$ cat config.mk
export PLATFORM = asap7
export DESIGN_NAME = filter_output_decimator
export DESIGN_NICKNAME = d
export VERILOG_FILES = /design/src/rtl/filter_output_decimator.sv
export SDC_FILE = /design/constraint.sdc
export NUM_CORES = 1
export LEC_CHECK = 0
export BUFFER_PORTS_ARGS = -buffer_cell BUFx2_ASAP7_75t_R
export CAP_MARGIN = 20
export CELL_PAD_IN_SITES_DETAIL_PLACEMENT = 1
export CELL_PAD_IN_SITES_GLOBAL_PLACEMENT = 1
export CORE_MARGIN = 2
export CORE_UTILIZATION = 40
export CORNER = WC
export CTS_BUF_LIST = BUFx4_ASAP7_75t_R
export CTS_CLUSTER_SIZE = 28
export DETAILED_ROUTE_END_ITERATION = 8
export PLACE_DENSITY_LB_ADDON = 0.1
export SLEW_MARGIN = 20
export SYNTH_ARGS = -nofsm -noshare
export SYNTH_HDL_FRONTEND = slang
export SYNTH_SLANG_ARGS = --single-unit
$ cat constraint.sdc
# times in ps, capacitances in fF
create_clock -name CLK -period 580 [get_ports CLK]
set_input_delay 29 -clock CLK [delete_from_list [all_inputs] [get_ports CLK]]
set_output_delay 29 -clock CLK [all_outputs]
set_load 2 [all_outputs]
$ cat src/rtl/filter_output_decimator.sv
// -----------------------------------------------------------------------------
// filter_output_decimator
//
// Sits after the IIR low-pass filter of the theremin PLL chain. Every CE strobe
// delivers one filter sample; blocks of 2^DECIM_SHIFT_BITS samples are summed
// and shifted down to their average, and each average is queued in a small
// first-word-fall-through FIFO that the consumer drains with valid/ready.
//
// Optional build macro: DECIMATOR_ROUND_EN
//   defined   -> averages round half toward +infinity
//   undefined -> averages are floored (plain arithmetic shift)
//
// Ports:
//   CLK             clock, everything on the rising edge
//   RESET_N         synchronous active-low reset, clears all state
//   CE              sample strobe, IN_VALUE valid while high
//   IN_VALUE        signed filter sample (DATA_BITS)
//   OUT_VALUE       signed average at the FIFO head (OUT_BITS); last popped
//                   word when the FIFO is empty
//   OUT_VALID       FIFO not empty
//   OUT_READY       consumer accepts the head word
//   FIFO_LEVEL      number of stored words (FIFO_DEPTH_BITS+1)
//   OVERFLOW        sticky: an average was dropped because the FIFO was full
//   CLEAR_OVERFLOW  clears OVERFLOW (a simultaneous new overflow wins)
// -----------------------------------------------------------------------------
module filter_output_decimator #(
    parameter int DATA_BITS        = 30,
    parameter int DECIM_SHIFT_BITS = 4,
    parameter int OUT_BITS         = 30,
    parameter int FIFO_DEPTH_BITS  = 2
) (
    input  logic                        CLK,
    input  logic                        RESET_N,
    input  logic                        CE,
    input  logic signed [DATA_BITS-1:0] IN_VALUE,
    output logic signed [OUT_BITS-1:0]  OUT_VALUE,
    output logic                        OUT_VALID,
    input  logic                        OUT_READY,
    output logic [FIFO_DEPTH_BITS:0]    FIFO_LEVEL,
    output logic                        OVERFLOW,
    input  logic                        CLEAR_OVERFLOW
);

    localparam int ACC_BITS   = DATA_BITS + DECIM_SHIFT_BITS;
    localparam int FIFO_DEPTH = 1 << FIFO_DEPTH_BITS;

    // N-1 is all ones in the counter width
    localparam logic [DECIM_SHIFT_BITS-1:0] CNT_LAST = {DECIM_SHIFT_BITS{1'b1}};
    localparam logic [DECIM_SHIFT_BITS-1:0] CNT_ONE  = DECIM_SHIFT_BITS'(1);
    localparam logic [FIFO_DEPTH_BITS-1:0]  PTR_ONE  = FIFO_DEPTH_BITS'(1);
    localparam logic [FIFO_DEPTH_BITS:0]    LEVEL_ONE  = (FIFO_DEPTH_BITS+1)'(1);
    localparam logic [FIFO_DEPTH_BITS:0]    LEVEL_FULL = (FIFO_DEPTH_BITS+1)'(FIFO_DEPTH);

`ifdef DECIMATOR_ROUND_EN
    // Half an LSB of the result; the full block sum plus this still fits ACC.
    localparam logic signed [ACC_BITS-1:0] ROUND_ADD = ACC_BITS'(1) << (DECIM_SHIFT_BITS - 1);
`else
    localparam logic signed [ACC_BITS-1:0] ROUND_ADD = '0;
`endif

    // ---------------------------------------------------------------- state
    logic signed [ACC_BITS-1:0]         acc_reg;
    logic [DECIM_SHIFT_BITS-1:0]        cnt_reg;
    logic signed [DATA_BITS-1:0]        res_reg;
    logic                               push_pend_reg;

    logic [OUT_BITS-1:0]                mem [FIFO_DEPTH];
    logic [FIFO_DEPTH_BITS-1:0]         wr_ptr_reg;
    logic [FIFO_DEPTH_BITS-1:0]         rd_ptr_reg;
    logic [FIFO_DEPTH_BITS:0]           level_reg;
    logic                               overflow_reg;
    logic signed [OUT_BITS-1:0]         out_value_reg;

    // ------------------------------------------------------- accumulator path
    logic signed [ACC_BITS-1:0]         in_ext;
    logic                               block_last;
    logic signed [ACC_BITS-1:0]         block_sum;
    logic signed [DATA_BITS-1:0]        res_next;

    assign in_ext     = {{DECIM_SHIFT_BITS{IN_VALUE[DATA_BITS-1]}}, IN_VALUE};
    assign block_last = (cnt_reg == CNT_LAST);
    // The rounding offset only enters on the closing sample of a block, so the
    // running partial sums stay exact.
    assign block_sum  = acc_reg + in_ext + (block_last ? ROUND_ADD : '0);
    // Arithmetic right shift by DECIM_SHIFT_BITS, keeping DATA_BITS: the upper
    // bits of the sum are exactly that result.
    assign res_next   = block_sum[ACC_BITS-1:DECIM_SHIFT_BITS];

    // ------------------------------------------------------------ FIFO path
    logic [OUT_BITS-1:0]                word_in;
    logic                               fifo_full;
    logic                               pop;
    logic                               push_ok;
    logic                               overflow_event;
    logic [FIFO_DEPTH_BITS-1:0]         rd_ptr_inc;

    assign word_in        = res_reg[DATA_BITS-1 -: OUT_BITS];
    assign fifo_full      = (level_reg == LEVEL_FULL);
    assign pop            = OUT_VALID && OUT_READY;
    // A full FIFO still accepts the push when the head leaves on the same edge.
    assign push_ok        = push_pend_reg && (!fifo_full || pop);
    assign overflow_event = push_pend_reg && fifo_full && !pop;
    assign rd_ptr_inc     = rd_ptr_reg + PTR_ONE;

    always_ff @(posedge CLK) begin
        if (!RESET_N) begin
            acc_reg       <= '0;
            cnt_reg       <= '0;
            res_reg       <= '0;
            push_pend_reg <= 1'b0;
            wr_ptr_reg    <= '0;
            rd_ptr_reg    <= '0;
            level_reg     <= '0;
            overflow_reg  <= 1'b0;
            out_value_reg <= '0;
        end else begin
            // Pushes are at least N >= 2 cycles apart, so clearing here never
            // races with the set below.
            if (push_pend_reg) begin
                push_pend_reg <= 1'b0;
            end

            if (CE) begin
                if (block_last) begin
                    res_reg       <= res_next;
                    push_pend_reg <= 1'b1;
                    acc_reg       <= '0;
                    cnt_reg       <= '0;
                end else begin
                    acc_reg <= block_sum;
                    cnt_reg <= cnt_reg + CNT_ONE;
                end
            end

            if (push_ok) begin
                wr_ptr_reg <= wr_ptr_reg + PTR_ONE;
            end
            if (pop) begin
                rd_ptr_reg <= rd_ptr_inc;
            end

            if (push_ok && !pop) begin
                level_reg <= level_reg + LEVEL_ONE;
            end else if (!push_ok && pop) begin
                level_reg <= level_reg - LEVEL_ONE;
            end

            if (overflow_event) begin
                overflow_reg <= 1'b1;
            end else if (CLEAR_OVERFLOW) begin
                overflow_reg <= 1'b0;
            end

            // OUT_VALUE tracks the head word. It only moves when the head
            // changes: a pop exposes the next stored word (or the word being
            // pushed when the popped one was the last), and a push into an
            // empty FIFO exposes the new word. A pop that empties the FIFO
            // leaves the popped word visible.
            if (pop) begin
                if (level_reg > LEVEL_ONE) begin
                    out_value_reg <= mem[rd_ptr_inc];
                end else if (push_ok) begin
                    out_value_reg <= word_in;
                end
            end else if (push_ok && (level_reg == '0)) begin
                out_value_reg <= word_in;
            end
        end
    end

    // Storage array has no reset; the pointers define what is valid.
    always_ff @(posedge CLK) begin
        if (RESET_N && push_ok) begin
            mem[wr_ptr_reg] <= word_in;
        end
    end

    assign OUT_VALUE  = out_value_reg;
    assign OUT_VALID  = (level_reg != '0);
    assign FIFO_LEVEL = level_reg;
    assign OVERFLOW   = overflow_reg;

endmodule

==> flow_metrics.py, run 1 <==
metrics = {
    "critical_path": {
        "crit_type": "register to register",
        "critPathSlowestCell": "DFFHQNx1",
        "timing.critical_path.from": "acc_reg[0]",
        "worst-path-buf-inv": 2,
        "crit_family": "compound AO/OA/AOI/OAI gates",
        "crit_chain": "INVx1 > AND2x2 > FAx1 > INVx1 > AO211x2 > AND5x2 > AO211x2 > AO21x2 > AO21x1 > AO21x1 > XNOR2x2 > OAI22x1",
        "worstSetupPathDepth": 12,
        "crit_path_end": "acc_reg[28]",
        "startpoint_type": "register",
        "r2r.worst_path.cells": 12,
        "rr_startpoint": "acc_reg[0]",
        "slowest_delay_ps": 81,
        "cp-end-kind": "register",
        "rrSetupSlack_ps": 7,
        "reg2reg_to": "acc_reg[28]",
        "cp.arrival_ps": 691,
        "crit_fanout": 4,
        "cp.required_ps": 698,
    },
    "routing": {
        "drc": 0,
        "via_count": 12800,
        "ant_nets": 0,
        "drtIter0Drc": 259,
        "viasPerCell": 7.662,
        "first_pass_iters": 4,
        "wl_per_cell_um": 2.595,
        "wirelength_um": 4337,
    },
    "grt": {
        "grt_usage_pct": 8.019,
        "grt_pass1_vias": 12240,
        "grt-ovfl-total": 0,
        "grt_first_pass_wirelength_um": 6688,
        "grt_max_degree": 57,
    },
    "final_layout": {
        "layout_common_cells": "DFFHQNx1, BUFx2, INVx1, NAND2x1, AND2x2",
        "largest_reg_flops": 120,
        "final_common_cell": "DFFHQNx1",
        "fin_util_pct": 43.95,
        "final_nets": 1529,
        "antenna_cells": 0,
        "areaGrowthSynthToFinish_pct": 7.754,
        "fin_cells": 1671,
        "drive_gt1_share_pct": 39.87,
    },
    "placement": {
        "port_buffers": 69,
        "place_ws_ps": 6.199,
        "place_congestion": 0.5710,
        "dp_hpwl_um": 3045,
        "dp.cells": 1549,
    },
    "floorplan": {
        "die-height_um": 25.38,
        "start_util_pct": 40.79,
        "core_um2": 448.1,
        "rows": 78,
        "ioPinCount": 70,
        "die_w_um": 25.38,
        "die-area_um2": 643.9,
    },
    "synthesis": {
        "syn_area_per_cell_um2": 0.1294,
        "ys.flop_type": "DFFHQNx1",
        "async_reset_ff_share_pct": 0,
        "ys_seq_area_share_pct": 36.22,
        "synthTopCellsByArea": "DFFHQNx1, NAND2x1, OA21x2",
        "synthesis.area_um2": 182.8,
        "syn-num-nets": 1448,
        "synth_warnings": 1,
        "synth_top_area_share_pct": 36.22,
        "synth_top_cell_by_area": "DFFHQNx1",
        "postSynthCellCount": 1412,
        "synth_seq_cells": 227,
        "synth.distinct_cells": 46,
    },
    "clocking": {
        "h-tree-depth": 2,
        "cts-resized-gates": 0,
        "cts_tree": "done",
        "cts_made_buffers": 44,
        "cts.sinks": 227,
        "root_buffer": "BUFx4",
        "clk_latency_ps": 148,
        "cts_max_path_buffers": 3,
        "clk_pin_slew_worst_paths_ps": 28,
    },
    "sta": {
        "fin_ws_ps": 6.528,
        "tightest_slew_ps": 198.4,
        "fin_worst_skew_ps": 14.21,
        "final.min_clock_period_ps": 573.5,
        "rsz0062_at_grt": "yes",
        "max-slew-margin-rel_pct": 38.00,
        "setup_viol": 0,
        "hold_viol_final": 0,
        "slew_viol_final": 0,
        "setup_tns_ps": 0,
        "fmax_ghz": 1.744,
        "finalCritPeriodShare_pct": 98.87,
    },
    "worst_hold_path": {
        "hold_path.class": "input pin to register",
    },
    "pwr": {
        "p_leak_nw": 2639,
        "power_density_nw_per_um2": 4343,
        "ir_worst_vdd_mv": 1.487,
    },
    "outcome": {
        "status": "completed",
    },
    "run": {
        "drv_cap": 0,
    },
}
## worst min path at each step
stage / endpoint / cells after the start / start
after detailed placement: OVERFLOW / 3 / CLEAR_OVERFLOW
after global routing: acc_reg[7] / 5 / IN_VALUE[7]
after floorplan: OVERFLOW / 2 / CLEAR_OVERFLOW
final: acc_reg[23] / 5 / IN_VALUE[23]
after CTS: res_reg[17] / 5 / IN_VALUE[21]
after global placement: OVERFLOW / 3 / CLEAR_OVERFLOW
## worst register-to-register path, stage by stage, from the launching register on
cell      delay (ps)
DFFHQNx1          81
INVx1             23
AND2x2            35
FAx1              30
INVx1             27
AO211x2           43
AND5x2            64
AO211x2           48
AO21x2            45
AO21x1            39
AO21x1            32
XNOR2x2           59
OAI22x1           22
## cell type report
class / instances / area [um^2]
Timing Repair Buffer: 162 / 12.45
Multi-Input combinational cell: 936 / 101.7
Clock buffer: 61 / 6.226
Sequential cell: 227 / 66.19
Clock inverter: 7 / 0.4082
Fill cell: 2837 / 251.1
Tap cell: 156 / 4.549
Inverter: 122 / 5.438
## report_power, final
| part | internal [W] | switching (W) | total [W] |
|---|---|---|---|
| Combinational | 0.0000905 | 0.0000860 | 0.000178 |
| Sequential | 0.000380 | 0.0000123 | 0.000393 |
| Clock | 0.000148 | 0.000136 | 0.000284 |
| Total | 0.000619 | 0.000234 | 0.000855 |
## synth_stat cells, types with 18 or more instances
cell type and number:
AO221x1 24, NAND2x1 117, OR2x2 22, AO22x1 51
AND3x1 78, OAI22x1 24, AOI21x1 70, INVx1 117
OA21x2 92, AND2x2 103, BUFx2 116, XNOR2x2 52
OA211x2 59, NOR2x1 23, AO21x1 51, DFFHQNx1 227
AND4x1 18, OR3x1 43, OAI21x1 28
## layer usage
layer / GRT usage (%) / vias to the layer above / wire [um]
M6: 0 / 0 / 0
M2: 18.40 / 7273 / 1873
M7: 0 / - / 0
M3: 16.61 / 393 / 2128
M4: 1.974 / 88 / 232
M5: 1.834 / 2 / 102
M1: - / 5048 / -
## stage by stage
stage          power [W]  hold slack, ps  area [um^2]
6_report       0.0008553           10.88        196.9
5_1_grt        0.0008858          0.9204        196.9
2_1_floorplan  0.0005519           46.74        182.8
3_5_place_dp   0.0005780           72.41        186.4
3_3_place_gp   0.0005775           72.51        186.4
4_1_cts        0.0008602          0.8643        196.1
## logic make-up (layout without fill, tap and decap cells)
family | Yosys count | count (layout) | synth area share [%]
AOI/OAI and AO/OA | 436 | 436 | 28.25
xor gates and xnor gates | 62 | 62 | 5.456
DFF | 227 | 227 | 36.22
adders and majority gates | 10 | 10 | 0.7578
buffers and inverters | 249 | 352 | 8.168
and+or+nand+nor | 428 | 428 | 21.15
## what timing repair did
item | CTS | global route
setup buffers | 0 | 5
hold buffers | 43 | 6
hold endpoints to repair | 60 | 8
setup endpoints to repair | 0 | 10
Note: power is estimated with default switching activity, not from simulation.
==> run 2: changes to the inputs <==
- ABC_AREA: default -> 1
==> run 2 against run 1 <==
Against the previous run:
- cell area is 3.2% higher
- critical path depth is 5 lower
- register-to-register slack better by 38 ps
- sequential share of layout area is 1.0 points lower
- flip-flop and latch count stayed put
- first-iteration DRC count is 7.3% lower
- count of clock-buffer cells in the layout is 7 higher
- worst setup slack better by 38 ps
- clock power is 9.2% higher
- routed wire length is 1.0% lower
- critical path type unchanged
- critical endpoint is now mem[2][28]
==> flow_metrics.py, run 2 <==
metrics = {
    "outcome": {
        "status": "completed",
    },
    "final_layout": {
        "final_common_cell": "INVx1",
        "fillers": 3060,
        "multi_input_area_um2": 103.4,
        "largest_reg_flops": 120,
        "final_nets": 1695,
        "layout_common_cells": "INVx1, DFFHQNx1, NOR2x1, AO21x1, NAND2x1",
        "drive_gt1_share_pct": 30.06,
        "fin_cells": 1851,
        "seq_area_um2": 66.21,
        "antenna_cells": 0,
        "areaGrowthSynthToFinish_pct": 8.853,
    },
    "floorplan": {
        "ioPinCount": 70,
        "rows": 79,
        "die-area_um2": 655.7,
        "die_w_um": 25.61,
        "start_util_pct": 40.64,
        "die-height_um": 25.61,
        "core_um2": 459.6,
    },
    "critical_path": {
        "cp.required_ps": 715,
        "path_common_cell": "NOR2x1",
        "crit_chain": "AND2x2 > AND3x1 > NOR2x1 > AND4x1 > BUFx5 > NOR2x1 > AO21x1",
        "critPathSlowestCell": "DFFHQNx1",
        "slowest_delay_ps": 113,
        "startpoint_type": "register",
        "crit_fanout": 33,
        "cp-end-kind": "register",
        "cp.arrival_ps": 670,
        "worst-path-buf-inv": 1,
        "crit_family": "simple AND/OR/NAND/NOR gates",
        "crit_type": "register to register",
    },
    "sta": {
        "slew_viol_final": 0,
        "tightest_slew_ps": 193.3,
        "rsz0062_at_grt": "no",
        "setup_tns_ps": 0,
        "fmax_ghz": 1.869,
        "max-slew-margin-rel_pct": 39.61,
        "fin_ws_ps": 44.94,
        "finalCritPeriodShare_pct": 92.25,
        "fin_worst_skew_ps": 10.80,
        "final.min_clock_period_ps": 535.1,
        "setup_viol": 0,
        "hold_viol_final": 0,
    },
    "synthesis": {
        "synthTopCellsByArea": "DFFHQNx1, NOR2x1, OA21x2",
        "syn-num-nets": 1592,
        "syn_area_per_cell_um2": 0.1200,
        "async_reset_ff_share_pct": 0,
        "postSynthCellCount": 1556,
        "synth_warnings": 1,
        "synth_top_area_share_pct": 35.44,
        "synthesis.area_um2": 186.8,
        "synth_seq_cells": 227,
        "ys_seq_area_share_pct": 35.44,
        "ys.flop_type": "DFFHQNx1",
        "ys_top_cells_by_count": "INVx1, DFFHQNx1, NOR2x1",
        "yosysMostFrequentCell": "INVx1",
        "synth_top_cell_by_area": "DFFHQNx1",
        "synth.distinct_cells": 39,
    },
    "routing": {
        "via_count": 12730,
        "wl_m2_um": 1905,
        "wl_per_cell_um": 2.319,
        "viasPerCell": 6.876,
        "wl_m3_um": 2035,
        "ant_nets": 0,
        "wirelength_um": 4293,
        "first_pass_iters": 4,
        "wl_m4_um": 270,
        "drtIter0Drc": 240,
        "drc": 0,
    },
    "pwr": {
        "ir_worst_vdd_mv": 3.897,
        "power_frac_comb_pct": 37.1,
        "power_frac_clock_pct": 26.9,
        "p_leak_nw": 2479,
        "pwr-share-seq_pct": 36.0,
        "p_switching_w": 0.0004012,
        "power_density_nw_per_um2": 5665,
        "switching_share_pct": 34.84,
        "p_int_w": 0.0007479,
    },
    "placement": {
        "place_congestion": 0.5546,
        "dp.cells": 1738,
        "place_ws_ps": 49.31,
        "dp_hpwl_um": 3120,
        "port_buffers": 69,
    },
    "clocking": {
        "cts_tree": "done",
        "h-tree-depth": 2,
        "cts_made_buffers": 44,
        "cts_max_path_buffers": 3,
        "root_buffer": "BUFx4",
        "clk_latency_ps": 145,
        "cts.sinks": 227,
        "clk_pin_slew_worst_paths_ps": 27,
        "cts-resized-gates": 0,
    },
    "grt": {
        "grt_max_degree": 45,
        "grt_usage_pct": 7.936,
        "grt-ovfl-total": 0,
        "grt_first_pass_wirelength_um": 6614,
        "grt_pass1_vias": 12180,
    },
    "worst_hold_path": {
        "hold_path.class": "input pin to register",
    },
    "run": {
        "drv_cap": 0,
    },
}
[run 2: power by group through the flow]
stage	clock network [W]	logic (W)	registers, W
final	0.000310	0.000427	0.000414
after global routing	0.000333	0.000453	0.000416
after global placement	0	0.000427	0.000426
after detailed placement	0	0.000430	0.000427
after CTS	0.000318	0.000433	0.000414
after floorplan	0	0.000358	0.000423
[run 2: worst reg2reg max path, stage by stage (launching register included)]
cell and delay, ps:
DFFHQNx1 113, AND2x2 58, AND3x1 31, NOR2x1 49
AND4x1 100, BUFx5 91, NOR2x1 44, AO21x1 38
[run 2: layout make-up]
class	instances	share of cell area (%)
clock buffer	68	3.414
clock inverter	12	0.3873
inverter	255	5.616
multi-input combinational	1000	50.88
sequential	227	32.57
tap	158	2.266
timing repair buffer	131	4.870
[run 2: cells by family after synthesis]
logic type	count (synthesis)	share of synthesized area, %
compound gates	517	30.03
buf+inv	329	9.181
xor+xnor	51	4.434
flops	227	35.44
simple gates	430	20.74
fa+ha+maj	2	0.1796
[run 2: final timing paths]
path	startpoint	to	slack, ps	cells past startpoint
min	IN_VALUE[19]	acc_reg[19]	9	6
max reg2reg	FIFO_LEVEL[0]	mem[2][28]	45	7
min reg2reg	cnt_reg[3]	cnt_reg[3]	84	1
max	FIFO_LEVEL[0]	mem[2][28]	45	7
[run 2: per-layer routing]
layer  vias up  track usage [%]  share of wire, %
M1        5226                -                 -
M4          85            2.125               6.3
M5           0            1.303               1.9
M7           -                0                 0
M3         357            15.91                47
M6           0                0                 0
M2        7060            19.14                44
[run 2: repair_timing]
action | in CTS | in global routing
hold buffers | 31 | 2
setup buffers | 0 | 0
hold endpoints to repair | 46 | 5
[run 2: metrics by stage]
stage	util, %	hold WS, ps	power [W]	instance area (um^2)
after detailed placement	42.03	82.78	0.0008563	193.2
after CTS	44.20	0.3671	0.001165	203.1
after global routing	44.23	1.300	0.001201	203.3
final	44.23	9.373	0.001152	203.3
after global placement	42.03	82.94	0.0008532	193.2
after floorplan	-	72.62	0.0007811	186.8
==> run 3: changes to the inputs <==
- CORE_UTILIZATION: 40 -> 45
==> run 3 against run 2 <==
Against the previous run:
- hold slack got worse by 1.3 ps
- global-route usage rose by 0.64 points
- critical path type unchanged
- first-iteration DRC count fell by 7.5%
- worst setup slack improved by 13 ps
- highest routed layer unchanged
- clock power fell by 7.7%
- routed wire length fell by 1.2%
- sequential power barely moved
- count of clock-buffer cells in the layout fell by 9
- sequential share of layout area rose by 0.19 points
- flip-flop and latch count did not move
- die area fell by 9.4%
- combinational power barely moved
==> flow_metrics.py, run 3 (synthesized netlist as in run 2, its figures left out) <==
metrics = {
    "pwr": {
        "power_frac_comb_pct": 37.8,
        "p_int_w": 0.0007274,
        "ir_worst_vdd_mv": 3.260,
        "power_frac_clock_pct": 25.4,
        "switching_share_pct": 35.27,
        "p_leak_nw": 2464,
        "power_density_nw_per_um2": 5579,
        "pwr-share-seq_pct": 36.8,
        "p_switching_w": 0.0003977,
    },
    "final_layout": {
        "drive_gt1_share_pct": 29.69,
        "areaGrowthSynthToFinish_pct": 8.229,
        "antenna_cells": 0,
        "final_common_cell": "INVx1",
        "final_nets": 1692,
        "largest_reg_flops": 120,
        "layout_common_cells": "INVx1, DFFHQNx1, NOR2x1, AO21x1, NAND2x1",
    },
    "routing": {
        "ant_nets": 0,
        "wl_per_cell_um": 2.316,
        "wirelength_um": 4242,
        "drtIter0Drc": 222,
        "drc": 0,
        "viasPerCell": 6.991,
        "first_pass_iters": 4,
        "via_count": 12810,
    },
    "clocking": {
        "cts.sinks": 227,
        "cts-resized-gates": 0,
        "cts_max_path_buffers": 3,
        "cts_tree": "done",
        "h-tree-depth": 2,
        "root_buffer": "BUFx4",
        "clk_pin_slew_worst_paths_ps": 28,
        "cts_setup_buffers": 0,
        "cts_made_buffers": 43,
        "clk_latency_ps": 145,
    },
    "critical_path": {
        "critPathSlowestCell": "DFFHQNx1",
        "crit_chain": "AND2x2 > AND3x1 > NOR2x1 > NAND2x1 > OR3x1 > BUFx5 > NAND2x1 > OA21x2",
        "rrSetupSlack_ps": 58,
        "cp-end-kind": "register",
        "slowest_delay_ps": 114,
        "cp.required_ps": 701,
        "crit_fanout": 37,
        "crit_type": "register to register",
        "rr_startpoint": "FIFO_LEVEL[0]",
        "path_common_cell": "NAND2x1",
        "cp.arrival_ps": 643,
        "reg2reg_to": "mem[1][27]",
        "r2r.worst_path.cells": 8,
        "startpoint_type": "register",
        "timing.critical_path.from": "FIFO_LEVEL[0]",
        "crit_path_end": "mem[1][27]",
    },
    "floorplan": {
        "die-area_um2": 593.9,
        "start_util_pct": 46.04,
        "core_um2": 405.7,
        "die_w_um": 24.37,
        "die-height_um": 24.37,
        "rows": 74,
        "ioPinCount": 70,
    },
    "grt": {
        "grt_usage_pct": 8.573,
        "grt_pass1_vias": 12250,
        "grt_first_pass_wirelength_um": 6552,
        "grt_max_degree": 61,
        "grt-ovfl-total": 0,
    },
    "sta": {
        "fin_ws_ps": 57.74,
        "max-slew-margin-rel_pct": 33.91,
        "final.min_clock_period_ps": 522.3,
        "fin_worst_skew_ps": 10.68,
        "setup_tns_ps": 0,
        "tightest_slew_ps": 211.5,
        "setup_viol": 0,
        "finalCritPeriodShare_pct": 90.05,
        "slew_viol_final": 0,
        "rsz0062_at_grt": "no",
        "fmax_ghz": 1.915,
        "hold_viol_final": 0,
    },
    "worst_hold_path": {
        "hold_path.class": "input pin to register",
    },
    "placement": {
        "place_ws_ps": 66.67,
        "dp_hpwl_um": 3031,
        "place_congestion": 0.5605,
        "port_buffers": 69,
    },
    "run": {
        "drv_cap": 0,
    },
    "outcome": {
        "status": "completed",
    },
}
## run 3: power by group through the flow
stage                     logic [W]  registers, W  clock network, W
after detailed placement   0.000426      0.000427                 0
after global placement     0.000424      0.000426                 0
final                      0.000427      0.000415          0.000286
after floorplan            0.000358      0.000423                 0
after global routing       0.000450      0.000416          0.000306
after CTS                  0.000429      0.000415          0.000291
## run 3: timing repair
| action | 4_1_cts | 5_1_grt |
|---|---|---|
| hold endpoints to repair | 57 | 12 |
| endpoints found under the setup margin | 0 | 0 |
| hold buffers | 27 | 9 |
## run 3: critical path: cells and delay by family (launching register included)
kind	cells	cell delay [ps]
simple gates	6	257
compound gates	1	37
buf+inv	1	63
flops	1	114
## run 3: cell type report
cell class | count | area, um^2
timing repair buffer | 129 | 9.871
clock inverter | 14 | 0.8748
fill | 2876 | 203.6
tap | 148 | 4.316
inverter | 255 | 11.40
clock buffer | 59 | 6.022
sequential | 227 | 66.21
multi-input combinational | 1000 | 103.4
## run 3: routing by layer
layer | global-route usage (%) | vias up | wire (um)
M1 | - | 5216 | -
M2 | 20.46 | 7077 | 1852
M3 | 17.30 | 411 | 2014
M4 | 2.191 | 103 | 271
M5 | 1.631 | 0 | 104
M6 | 0 | 0 | 0
M7 | 0 | - | 0
## run 3: stage by stage
step                      utilization [%]  area, um^2  std cells  power [W]  hold slack, ps
after CTS                           49.66       201.5       1823   0.001135          0.4579
after global placement              47.48       192.6       1723  0.0008502           82.26
after global routing                49.82       202.1       1832   0.001172          0.7293
final                               49.82       202.1       1832   0.001128           8.094
after detailed placement            47.48       192.6       1723  0.0008528           83.91
after floorplan                         -       186.8       1556  0.0007811           72.62
## run 3: worst min path at each step
| stage | start | endpoint | cells after the start | slack, ps |
|---|---|---|---|---|
| 2_1_floorplan | CLEAR_OVERFLOW | OVERFLOW | 3 | 73 |
| 3_3_place_gp | cnt_reg[3] | cnt_reg[3] | 1 | 82 |
| 3_5_place_dp | cnt_reg[3] | cnt_reg[3] | 1 | 84 |
| 4_1_cts | IN_VALUE[19] | res_reg[15] | 6 | 0.5 |
| 5_1_grt | IN_VALUE[6] | res_reg[2] | 4 | 0.7 |
| 6_report | IN_VALUE[23] | res_reg[19] | 6 | 8 |
